## config.mk

```make
export PLATFORM = ihp-sg13g2
export DESIGN_NAME = dir_input_queue
export DESIGN_NICKNAME = d
export VERILOG_FILES = /design/src/rtl/dir_pkg.sv /design/src/rtl/btn_sync_db.sv /design/src/rtl/dir_input_queue.sv
export SDC_FILE = /design/constraint.sdc
export NUM_CORES = 1
export LEC_CHECK = 0
export BUFFER_PORTS_ARGS = -buffer_cell sg13g2_buf_4
export CAP_MARGIN = 20
export CORE_MARGIN = 20
export CORE_UTILIZATION = 30
export CTS_CLUSTER_SIZE = 4
export DETAILED_ROUTE_END_ITERATION = 10
export GPL_TIMING_DRIVEN = 0
export PLACE_DENSITY = 0.42
export SYNTH_ARGS = -nofsm -noshare
export SYNTH_HDL_FRONTEND = slang
export SYNTH_SLANG_ARGS = --single-unit
```

## constraint.sdc

```tcl
create_clock -name clk -period 2 [get_ports clk]
set_input_delay 0.2 -clock clk [delete_from_list [all_inputs] [get_ports clk]]
set_output_delay 0.2 -clock clk [all_outputs]
set_load 0.005 [all_outputs]
```

## src/rtl/dir_pkg.sv

```systemverilog
// Direction codes and helpers shared by the joystick input path.
// Codes: 00 up, 01 down, 10 left, 11 right; opposite = code ^ 01.
package dir_pkg;

   localparam int DIR_W = 2;

   localparam logic [DIR_W-1:0] DIR_UP    = 2'b00;
   localparam logic [DIR_W-1:0] DIR_DOWN  = 2'b01;
   localparam logic [DIR_W-1:0] DIR_LEFT  = 2'b10;
   localparam logic [DIR_W-1:0] DIR_RIGHT = 2'b11;

   function automatic logic [DIR_W-1:0] dir_opposite(
      input logic [DIR_W-1:0] i_d
   );
      return i_d ^ 2'b01;
   endfunction

endpackage

```

## src/rtl/btn_sync_db.sv

```systemverilog
// One button channel: 2-flop synchroniser, debounce, stable level, press pulse.
// Ports: clk, reset (sync, active-high), i_btn_n (raw, low = pressed),
//        o_state (debounced, 1 = pressed), o_down (1-cycle pulse on press).
module btn_sync_db
   import dir_pkg::*;
#(
   parameter int DEBOUNCE_CYCLES = 250000
) (
   input  logic clk,
   input  logic reset,
   input  logic i_btn_n,
   output logic o_state,
   output logic o_down
);

   localparam int CW = $clog2(DEBOUNCE_CYCLES);
   localparam logic [CW-1:0] C_MAX = CW'(DEBOUNCE_CYCLES - 1);

   logic          r_sync1;
   logic          r_sync2;
   logic          r_stable;
   logic          r_down;
   logic [CW-1:0] r_cnt;

   logic w_level;
   logic w_diff;
   logic w_done;

   assign w_level = ~r_sync2;
   assign w_diff  = w_level != r_stable;
   assign w_done  = w_diff && (r_cnt == C_MAX);

   always_ff @(posedge clk) begin
      if (reset) begin
         r_sync1  <= 1'b1;
         r_sync2  <= 1'b1;
         r_stable <= 1'b0;
         r_down   <= 1'b0;
         r_cnt    <= '0;
      end else begin
         r_sync1 <= i_btn_n;
         r_sync2 <= r_sync1;
         // pulse only on the rising edge of the stable level
         r_down  <= w_done && w_level;
         if (!w_diff) begin
            r_cnt <= '0;
         end else if (w_done) begin
            r_stable <= w_level;
            r_cnt    <= '0;
         end else begin
            r_cnt <= r_cnt + 1'b1;
         end
      end
   end

   assign o_state = r_stable;
   assign o_down  = r_down;

endmodule

```

## src/rtl/dir_input_queue.sv

```systemverilog
// Debounced buttons -> filtered direction commands -> FIFO, one pop per tick.
// Ports: clk, reset, btn_n_i, tick_i; btn_state_o, btn_down_o, dir_o,
//        dir_upd_o, q_count_o, overflow_o.
// Macro DIR_REVERSE_FILTER_EN: also drop 180-degree reversals.
module dir_input_queue
   import dir_pkg::*;
#(
   parameter int               N_BTN           = 4,
   parameter int               DEBOUNCE_CYCLES = 250000,
   parameter int               DEPTH           = 4,
   parameter logic [DIR_W-1:0] INIT_DIR        = 2'b11
) (
   input  logic                     clk,
   input  logic                     reset,
   input  logic [N_BTN-1:0]         btn_n_i,
   input  logic                     tick_i,
   output logic [N_BTN-1:0]         btn_state_o,
   output logic [N_BTN-1:0]         btn_down_o,
   output logic [DIR_W-1:0]         dir_o,
   output logic                     dir_upd_o,
   output logic [$clog2(DEPTH):0]   q_count_o,
   output logic                     overflow_o
);

   localparam int PW   = $clog2(DEPTH);
   localparam int CNTW = PW + 1;

   for (genvar g = 0; g < N_BTN; g++) begin : g_btn
      btn_sync_db #(
         .DEBOUNCE_CYCLES(DEBOUNCE_CYCLES)
      ) u_db (
         .clk     (clk),
         .reset   (reset),
         .i_btn_n (btn_n_i[g]),
         .o_state (btn_state_o[g]),
         .o_down  (btn_down_o[g])
      );
   end

   logic [DIR_W-1:0] r_fifo [DEPTH];
   logic [PW-1:0]    r_wr_ptr;
   logic [PW-1:0]    r_rd_ptr;
   logic [CNTW-1:0]  r_count;
   logic [DIR_W-1:0] r_dir;
   logic             r_dir_upd;
   logic             r_ovf;

   logic             w_cand_vld;
   logic [DIR_W-1:0] w_cand;
   logic [DIR_W-1:0] w_ref;
   logic             w_rev;
   logic             w_req;
   logic             w_full;
   logic             w_pop;
   logic             w_push;
   logic             w_drop_full;

   // scan downward so the lowest set index is the last one written
   always_comb begin
      w_cand = '0;
      for (int i = N_BTN - 1; i >= 0; i--) begin
         if (btn_down_o[i]) w_cand = DIR_W'(i % 4);
      end
   end

   assign w_cand_vld = |btn_down_o;
   assign w_ref      = (r_count != '0) ? r_fifo[r_wr_ptr - 1'b1] : r_dir;

`ifdef DIR_REVERSE_FILTER_EN
   assign w_rev = w_cand == dir_opposite(w_ref);
`else
   assign w_rev = 1'b0;
`endif

   assign w_req       = w_cand_vld && (w_cand != w_ref) && !w_rev;
   assign w_full      = r_count == CNTW'(DEPTH);
   assign w_pop       = tick_i && (r_count != '0);
   // a pop in the same cycle frees the slot a full FIFO needs
   assign w_push      = w_req && (!w_full || w_pop);
   assign w_drop_full = w_req && w_full && !w_pop;

   always_ff @(posedge clk) begin
      if (w_push) r_fifo[r_wr_ptr] <= w_cand;
   end

   always_ff @(posedge clk) begin
      if (reset) begin
         r_wr_ptr  <= '0;
         r_rd_ptr  <= '0;
         r_count   <= '0;
         r_dir     <= INIT_DIR;
         r_dir_upd <= 1'b0;
         r_ovf     <= 1'b0;
      end else begin
         r_dir_upd <= 1'b0;
         if (w_push) r_wr_ptr <= r_wr_ptr + 1'b1;
         if (w_pop) begin
            r_rd_ptr  <= r_rd_ptr + 1'b1;
            r_dir     <= r_fifo[r_rd_ptr];
            r_dir_upd <= r_fifo[r_rd_ptr] != r_dir;
         end
         if (w_push && !w_pop) r_count <= r_count + 1'b1;
         else if (w_pop && !w_push) r_count <= r_count - 1'b1;
         if (w_drop_full) r_ovf <= 1'b1;
      end
   end

   assign dir_o      = r_dir;
   assign dir_upd_o  = r_dir_upd;
   assign q_count_o  = r_count;
   assign overflow_o = r_ovf;

endmodule

```

# Word-level counts from Yosys, hierarchy flattened

Memory sizes are Yosys's and may differ from the RTL's. A register that Yosys moved wholly into a read port is not among the register bits.
Index checks and enable logic that the tools add are counted.

Reductions and logical operators: 31
Muxes and demuxes: 11
$mul: 0
Magnitude comparators: 0
Eq/ne operators: 11
Add/subtract/negate cells: 9
Bitwise operators: 9
Shift operators: 0
Divide/modulo/power cells: 0

Operators with widths:

| operator                                         | number |
|---|---|
| adder 18 x 1 -> 18 bit, second input constant    | 4 |
| == test 18 bit, second input constant            | 4 |
| logical AND 1 bit                                | 15 |
| 2-to-1 mux 2 bit                                 | 7 |
| OR reduction 3 bit                               | 4 |
| inverter 1 bit                                   | 9 |
| AND reduction 2 bit                              | 4 |
| 2-to-1 mux 3 bit                                 | 2 |
| adder 2 x 1 -> 2 bit, second input constant      | 2 |
| != test 1 bit                                    | 4 |
| != test 2 bit                                    | 2 |
| OR reduction 4 bit                               | 1 |
| adder 3 x 1 -> 3 bit, second input constant      | 1 |
| == test 3 bit, second input constant             | 1 |
| zero test 1 bit                                  | 3 |
| nonzero test 3 bit                               | 1 |
| subtractor 3 x 1 -> 3 bit, second input constant | 1 |
| 2-to-1 mux 1 bit                                 | 2 |
| nonzero test 2 bit                               | 1 |
| OR reduction 2 bit                               | 1 |
| subtractor 2 x 1 -> 2 bit, second input constant | 1 |
| logical OR 1 bit                                 | 1 |

Latch bits: 0
Memories: 1
Register bits after elaboration: 99
Memory bits (read-only): 0
Bits in writable memories: 8
Output and inout port bits: 15
Logic and storage cells: 98

Memories:

| memory | depth | width | read ports | clocked after memory_dff | wr ports | RTL line              | RTL |
|---|---|---|---|---|---|---|---|
| r_fifo | 4     | 2     | 2          | 1                        | 1        | dir_input_queue.sv:40 | `logic [DIR_W-1:0] r_fifo [DEPTH];` |

# Longest topological paths before layout

Gate-level depths: netlist of run 1.

Depth in word-level cells: 11
Depth in mapped cells: 8
Depth with buffers taken out: 6

# Hierarchy

A second synthesis of run 1 with hierarchy kept.

Cells, all modules: 572
Area, all modules: 10247.7 sq um

Modules (own cells, without submodules):

| module          | sequential area each (sq um) | cells an instance | instances | area an instance (sq um) |
|---|---|---|---|---|
| btn_sync_db     | 1077.8                       | 112               | 4         | 1975.9 |
| dir_input_queue | 1028.8                       | 124               | 1         | 2344.2 |

# Least setup slack after synthesis of run 1

Ideal clock, no wire load.

Path kind: register -> register
Start point: register r_count[1], in the netlist q_count_o[1]
End point: memory r_fifo[1][0]
Setup slack: 556 ps
Data arrival time: 1326 ps
Stages on the path, launching flop included: 9
Clock period less this slack: 1444 ps
Library setup time: 118 ps
Cells stage by stage: dfrbpq_1 -> buf_2 -> nor3_2 -> mux2_1 -> xnor2_1 -> a221oi_1 -> buf_2 -> nand3_1 -> mux2_1

Longest elaborated chain between the ends: 7

RTL lines:

| what                                     | RTL line                                     | RTL |
|---|---|---|
| start: declaration                       | dir_input_queue.sv:43                        | `logic [CNTW-1:0] r_count;` |
| start signal: assignment                 | dir_input_queue.sv:102                       | `if (w_push && !w_pop) r_count <= r_count + 1'b1;` |
| start signal: assignment                 | dir_input_queue.sv:103                       | `else if (w_pop && !w_push) r_count <= r_count - 1'b1;` |
| nonzero test 3 bit                       | dir_input_queue.sv:67, dir_input_queue.sv:77 |  |
| 2-to-1 mux 2 bit                         | dir_input_queue.sv:67                        | `assign w_ref = (r_count != '0) ? r_fifo[r_wr_ptr - 1'b1] : r_dir;` |
| != test 2 bit                            | dir_input_queue.sv:75                        | `assign w_req = w_cand_vld && (w_cand != w_ref) && !w_rev;` |
| logical AND 1 bit                        | dir_input_queue.sv:75                        |  |
| logical AND 1 bit *                      | dir_input_queue.sv:79                        | `assign w_push = w_req && (!w_full \|\| w_pop);` |
| 2-to-1 mux 1 bit *                       | dir_input_queue.sv:83                        | `if (w_push) r_fifo[r_wr_ptr] <= w_cand;` |
| 2-to-1 mux 1 bit (implied by the code) * | dir_input_queue.sv:83                        |  |
| end: declaration                         | dir_input_queue.sv:40                        |  |

Every way passes the cells marked *; elsewhere a longest branch is shown, timed or not.

# Worst setup path after layout of run 1

Start point: register r_count[1], in the netlist q_count_o[1]
End point: memory r_fifo[1][1]

The elaborated chain is that of the path after synthesis.

==> flow_summary.ini, run 1 <==
[floorplanning]
die_h_um = 218.6
floorplan.initialDensity_pct = 30.92
die_width_um = 218.6
floorplan.io_pins = 22
dieArea_sq_mm = 0.04780
core.rowCount = 46
taps = 0
coreArea_sq_mm = 0.03096

[logic_synthesis]
ys_seq_elements = 109
synth_sequential_area_ratio_pct = 55.78
synth.lib_cells_used.distinct = 30
synth.yosys.warnings = 1
netlist_area_sq_mm = 0.009573
netlist_instances = 524
post_synth.cell_area_avg_sq_um = 18.27

[cts]
cts_tree = built
cts.htree.levels = 4
clock_tree_sinks = 109
cts.root.buffer_cell = buf_8
postCtsResizedCells = 0
post_cts.repair.setup_buffers = 0
hold_buf_count_cts = 0
clockBufferDepth = 2
cts_made_buffers = 17
worst_setup_hold_path_clk_slew_ps = 30
clock_insertion_delay_at_the_later_pin_of_the_skew_report_ps = 300

[grt]
grt_start_max_net_pins = 17
grt.busiest_layer = Metal2
grt_pass1_vias = 3715
grtUsagemetal4_pct = 0.1565
antenna_found_initial = 0
use_metal3_pct = 6.620
remaining_global_route_overflow = 0
wire_length_of_the_first_global_routing_pass_um = 22140
gr-usage-metal2_pct = 9.733
globalRouteTotalUtil_pct = 4.040

[sta]
period_minus_slack_ps = 1789
final_period_utilization_pct = 89.47
final.setup.tns_ps = 0
setup_viol = 0
clock-skew-final_ps = 3.712
actual_transition_at_the_worst_max_transition_pin_ps = 275.8
drv_slew = 0
fmax_ghz = 0.5588
pins_over_their_fanout_limit = 1
grt_setup_unrepaired = false
hold_violations = 0
max-slew-margin-rel_pct = 89.00

[setup_path]
crit_required_ps = 2180
critical-path-top-delay-family = multiplexers
reg2regPathDepth = 9
worst_path_max_delay_cell = mux2_1
cp_cell_sequence = buf_2 > buf_1 > nor3_2 > mux2_1 > xnor2_1 > a221oi_1 > buf_2 > nand3_1 > mux2_1
setup.worst_path.end_class = flop
path_buf_inv = 3
crit_fanout = 8
critPathLaunchType = flop
timing.critical_path.arrival_ps = 1970
r2r_slack_ps = 210
worst_r2r_endpoint = r_fifo[1][1]
critical_path.max_stage_delay_ps = 220
critical_path_class = flop to flop
r2r_start = q_count_o[1]

[routing]
dr_wl_metal4_um = 177
route.detailed.drc = 0
drt_pre_antenna_iters = 4
drt_wl_total_um = 13560
detail-route-antenna-nets = 0
wire_length_on_metal2_um = 7494
via_count = 3531
wire_per_inst_um = 19.80
drt_iter0_drc = 113
avgViaCountPerCell = 5.155
detailroute.wirelength.metal3_um = 5888

[placed_design]
gpl.final_weighted_congestion = 0.4633
post-dp-hpwl_um = 10140
port_buffers = 20

[power]
power_frac_comb_pct = 1.3
part_of_the_total_power_dissipated_in_the_clock_network_pct = 37.8
static-leakage-power_nw = 1256
pwr_density_cell_mw_per_mm2 = 421.1
vdd_drop_max_v = 0.005054
netSwitchingFraction_pct = 14.02
internal-power_w = 0.004165
sequentialPowerShare_pct = 60.9
switching_power_w = 0.0006792

[cells_and_area]
multi_input_comb_area_sq_mm = 0.003792
layout-drive-gt1-share_pct = 6.861
nNetsFinal = 691
synthToLayoutAreaGrowth_pct = 20.20
antenna_cells = 0
finalCoreUtilization_pct = 37.16
seqCellArea_sq_mm = 0.005340
nFillCells = 1984

[hold_path]
holdCritPathClass = primary input to flop
worst_hold_path_endpoint = g_btn[3].u_db.r_sync1
timing.hold.worst_path_depth = 2
worstHoldStart = btn_n_i[3]

[run_status]
outcome = finished with violations
violations = max-fanout violations

[flow_run]
maxCapViolCount = 0
-- sequential cells by signal, summed over array words and instances, names as in the netlist, 2 cells and up, named ones only --
register,flops
dir_o,2
r_rd_ptr,2
g_btn.u_db.o_down,4
q_count_o,3
g_btn.u_db.r_sync1,4
g_btn.u_db.r_sync2,4
r_fifo,8
g_btn.u_db.o_state,4
g_btn.u_db.r_cnt,72
r_wr_ptr,2
-- layout by cell type (no fill, tap or decap), types with 8 or more instances in the layout --
cell	netlist	layout
nand4_1	14	14
mux2_1	13	13
or2_1	10	10
dfrbpq_1	109	109
nor3_1	12	12
and4_1	9	9
buf_4	0	20
xnor2_1	46	46
nand2b_1	8	8
nand2_1	23	23
xor2_1	34	34
nor4_1	13	13
buf_16	0	16
nand3_1	19	19
buf_1	31	44
a21oi_1	9	9
inv_1	24	27
and2_1	11	11
tiehi	1	109
nor2_1	108	108
-- cell usage after synthesis --
library cell  number  share of area (%)
a21o_1             3               0.40
a21oi_1            9               0.85
a21oi_2            1               0.15
a221oi_1           4               0.61
and2_1            11                1.0
and3_1             1               0.13
and4_1             9                1.4
buf_1             31                2.4
buf_2              6               0.57
buf_8              1               0.25
dfrbpq_1         109                 56
inv_1             24                1.4
mux2_1            13                2.5
mux4_1             4                1.6
nand2_1           23                1.7
nand2b_1           8               0.76
nand3_1           19                1.8
nand3b_1           2               0.27
nand4_1           14                1.6
nor2_1           108                8.2
nor2b_1            3               0.28
nor3_1            12                1.1
nor3_2             1               0.17
nor4_1            13                1.5
nor4_2             1               0.23
o21ai_1            3               0.28
or2_1             10               0.95
tiehi              1              0.076
xnor2_1           46                7.0
xor2_1            34                5.2
-- through the flow --
step	instance area [sq um]	hold WS [ps]	worst slack [ps]	cells	total power, W
4_1_cts	11510	60.79	209.5	685	0.004902
2_1_floorplan	10360	259.0	555.6	632	0.003019
3_5_place_dp	10740	271.6	226.6	665	0.003040
6_report	11510	79.80	210.6	685	0.004845
3_3_place_gp	10650	268.7	309.2	652	0.003037
5_1_grt	11510	55.12	43.57	685	0.004992
-- cell type report --
class / count / share of cell area (%)
buffer: 38 / 2.633
clock buffer: 17 / 6.512
sequential: 109 / 46.41
inverter: 24 / 1.135
timing repair buffer: 33 / 3.343
multi-input combinational: 352 / 32.95
clock inverter: 3 / 0.1419
tie: 109 / 6.875
-- layer usage --
layer	part of all wire [%]	vias up
Metal5	0	-
Metal4	1.3	0
Metal3	43	29
Metal2	55	1489
Metal1	-	2013
-- kinds of logic after synthesis --
kind of cell / count (synthesis) / synth area share (%)
other: 1 / 0.07582
buffers and inverters: 62 / 4.530
AOI/OAI and AO/OA: 20 / 2.293
xor gates and xnor gates: 80 / 12.13
DFF: 109 / 55.78
and+or+nand+nor: 235 / 21.13
muxes: 17 / 4.056
-- worst max-delay path by stage --
| stage | start | to | slack (ps) | depth (start not counted) |
|---|---|---|---|---|
| after floorplan | q_count_o[1] | r_fifo[1][0] | 560 | 8 |
| after global placement | q_count_o[1] | r_fifo[1][1] | 310 | 8 |
| after detailed placement | q_count_o[1] | r_fifo[1][1] | 230 | 9 |
| after CTS | q_count_o[1] | r_fifo[1][1] | 210 | 9 |
| after global routing | q_count_o[1] | r_fifo[1][1] | 40 | 9 |
| final | q_count_o[1] | r_fifo[1][1] | 210 | 9 |
-- power groups by stage --
stage | clock network [W] | logic (W) | registers [W]
finish | 0.00183 | 0.0000641 | 0.00295
global route | 0.00197 | 0.0000764 | 0.00295
CTS | 0.00189 | 0.0000640 | 0.00295
detailed placement | 0 | 0.0000637 | 0.00298
global placement | 0 | 0.0000599 | 0.00298
floorplan | 0 | 0.0000434 | 0.00298
(Power assumes the default switching activity.)
==> inputs of run 2 (changes only) <==
RECOVER_POWER = 100   (was not set)
==> flow_summary.ini, run 2 (synthesis results as in run 1) <==
[routing]
drt_wl_total_um = 13590
route.detailed.drc = 0
drt_iter0_drc = 111
detailroute.wirelength.metal3_um = 5880
avgViaCountPerCell = 5.149
dr_wl_metal4_um = 186
wire_per_inst_um = 19.84
wire_length_on_metal2_um = 7526
via_count = 3527
detail-route-antenna-nets = 0
drt_pre_antenna_iters = 4

[placed_design]
post-dp-hpwl_um = 10140
port_buffers = 20
place_inst = 665
gpl.final_weighted_congestion = 0.4633
place_area_sq_mm = 0.01074
dpl_worst_slack_ps = 226.6

[sta]
drv_slew = 0
final.setup.tns_ps = 0
fin_ws_ps = 218.7
max-slew-margin-rel_pct = 84.79
grt_setup_unrepaired = false
period_minus_slack_ps = 1781
setup_viol = 0
hold_violations = 0
actual_transition_at_the_worst_max_transition_pin_ps = 381.3
fmax_ghz = 0.5614
final_period_utilization_pct = 89.06
clock-skew-final_ps = 3.719
pins_over_their_fanout_limit = 1

[cts]
cts_made_buffers = 17
cts_tree = built
clock_insertion_delay_at_the_later_pin_of_the_skew_report_ps = 300
post_cts.repair.setup_buffers = 0
hold_buf_count_cts = 0
clockBufferDepth = 2
cts.root.buffer_cell = buf_8
postCtsResizedCells = 0
cts.htree.levels = 4
clock_tree_sinks = 109
worst_setup_hold_path_clk_slew_ps = 30

[cells_and_area]
antenna_cells = 0
seqCellArea_sq_mm = 0.005340
regMostFlops = g_btn.u_db.r_cnt
final_cell_mix = dfrbpq_1 (109), tiehi (109), nor2_1 (108), buf_1 (49), xnor2_1 (46)
nFillCells = 1989
synthToLayoutAreaGrowth_pct = 19.94
nNetsFinal = 691
multi_input_comb_area_sq_mm = 0.003781
largest_registers = g_btn.u_db.r_cnt x72, r_fifo x8
number_of_flip_flops_under_the_largest_register_name = 72
layout-drive-gt1-share_pct = 3.796
final_area_sq_mm = 0.01148
finish.cell_count_without_fillers = 685

[grt]
globalRouteTotalUtil_pct = 4.040
grt.busiest_layer = Metal2
wire_length_of_the_first_global_routing_pass_um = 22140
grt_pass1_vias = 3715
gr-usage-metal2_pct = 9.733
grt_start_max_net_pins = 17
remaining_global_route_overflow = 0
use_metal3_pct = 6.620
grtUsagemetal4_pct = 0.1565
antenna_found_initial = 0

[setup_path]
critPathLaunchType = flop
critical_path.max_stage_delay_ps = 210
worst_path_max_delay_cell = mux2_1
crit_fanout = 8
crit_required_ps = 2180
critical_path_class = flop to flop
cp_cell_sequence = buf_1 > buf_1 > nor3_2 > mux2_1 > xnor2_1 > a221oi_1 > buf_2 > nand3_1 > mux2_1
setup.worst_path.end_class = flop
timing.critical_path.arrival_ps = 1970

[run_status]
violations = max-fanout violations
outcome = finished with violations

[power]
netSwitchingFraction_pct = 13.98
part_of_the_total_power_dissipated_in_the_clock_network_pct = 37.8
internal-power_w = 0.004164
static-leakage-power_nw = 1254
vdd_drop_max_v = 0.005054
pwr_density_cell_mw_per_mm2 = 421.7
sequentialPowerShare_pct = 60.9
switching_power_w = 0.0006771
power_frac_comb_pct = 1.3

[floorplanning]
die_h_um = 218.6
taps = 0
die_width_um = 218.6
floorplan.io_pins = 22
dieArea_sq_mm = 0.04780
coreArea_sq_mm = 0.03096
core.rowCount = 46
floorplan.initialDensity_pct = 30.92

[flow_run]
maxCapViolCount = 0

[hold_path]
holdCritPathClass = primary input to flop
==> run 2: cell types whose count changed in the layout (fill, tap and decap cells not counted) <==
cell / before / now
buf_2: 6 / 2
dlygate4sd2_1: 0 / 15
nor4_1: 13 / 14
nor4_2: 1 / 0
buf_1: 44 / 49
buf_4: 20 / 4
==> run 2: power groups by stage <==
stage	Clock, W	Sequential [W]	Combinational, W
floorplan	0	0.00298	0.0000434
global placement	0	0.00298	0.0000599
detailed placement	0	0.00298	0.0000637
CTS	0.00189	0.00295	0.0000640
global route	0.00197	0.00295	0.0000754
finish	0.00183	0.00295	0.0000631
==> run 2: final timing paths <==
| kind | end | from | slack (ps) | depth (start not counted) |
|---|---|---|---|---|
| max | r_fifo[1][1] | q_count_o[1] | 220 | 9 |
| min | g_btn[3].u_db.r_sync1 | btn_n_i[3] | 80 | 2 |
| max reg2reg | r_fifo[1][1] | q_count_o[1] | 220 | 9 |
| min reg2reg | g_btn[2].u_db.o_down | g_btn[2].u_db.r_sync2 | 280 | 1 |
==> run 2: cell type report <==
| type | instances | area share [%] |
|---|---|---|
| Sequential cell | 109 | 46.51 |
| Multi-Input combinational cell | 352 | 32.93 |
| Tie cell | 109 | 6.890 |
| Clock buffer | 17 | 6.527 |
| Timing Repair Buffer | 33 | 3.287 |
| Buffer | 38 | 2.576 |
| Inverter | 24 | 1.138 |
| Clock inverter | 3 | 0.1422 |
==> run 2: worst max-delay path: cells and delay by family, from the launching register on <==
family | cells | cell delay, ps
flops | 1 | 170
simple gates | 2 | 370
compound gates | 1 | 210
mux | 2 | 390
xor+xnor | 1 | 160
buf+inv | 3 | 370
==> run 2: stage by stage <==
| step | utilization (%) | total power (W) | hold WS [ps] |
|---|---|---|---|
| after detailed placement | 34.69 | 0.003040 | 271.6 |
| after floorplan | - | 0.003019 | 259.0 |
| after global routing | 37.08 | 0.004991 | 55.12 |
| final | 37.08 | 0.004842 | 80.03 |
| after CTS | 37.16 | 0.004902 | 60.79 |
| after global placement | 34.38 | 0.003037 | 268.7 |
==> run 2: per-layer routing <==
layer / part of all wire [%] / vias to the layer above
Metal1: - / 2013
Metal5: 0 / -
Metal3: 43 / 26
Metal2: 55 / 1488
Metal4: 1.4 / 0
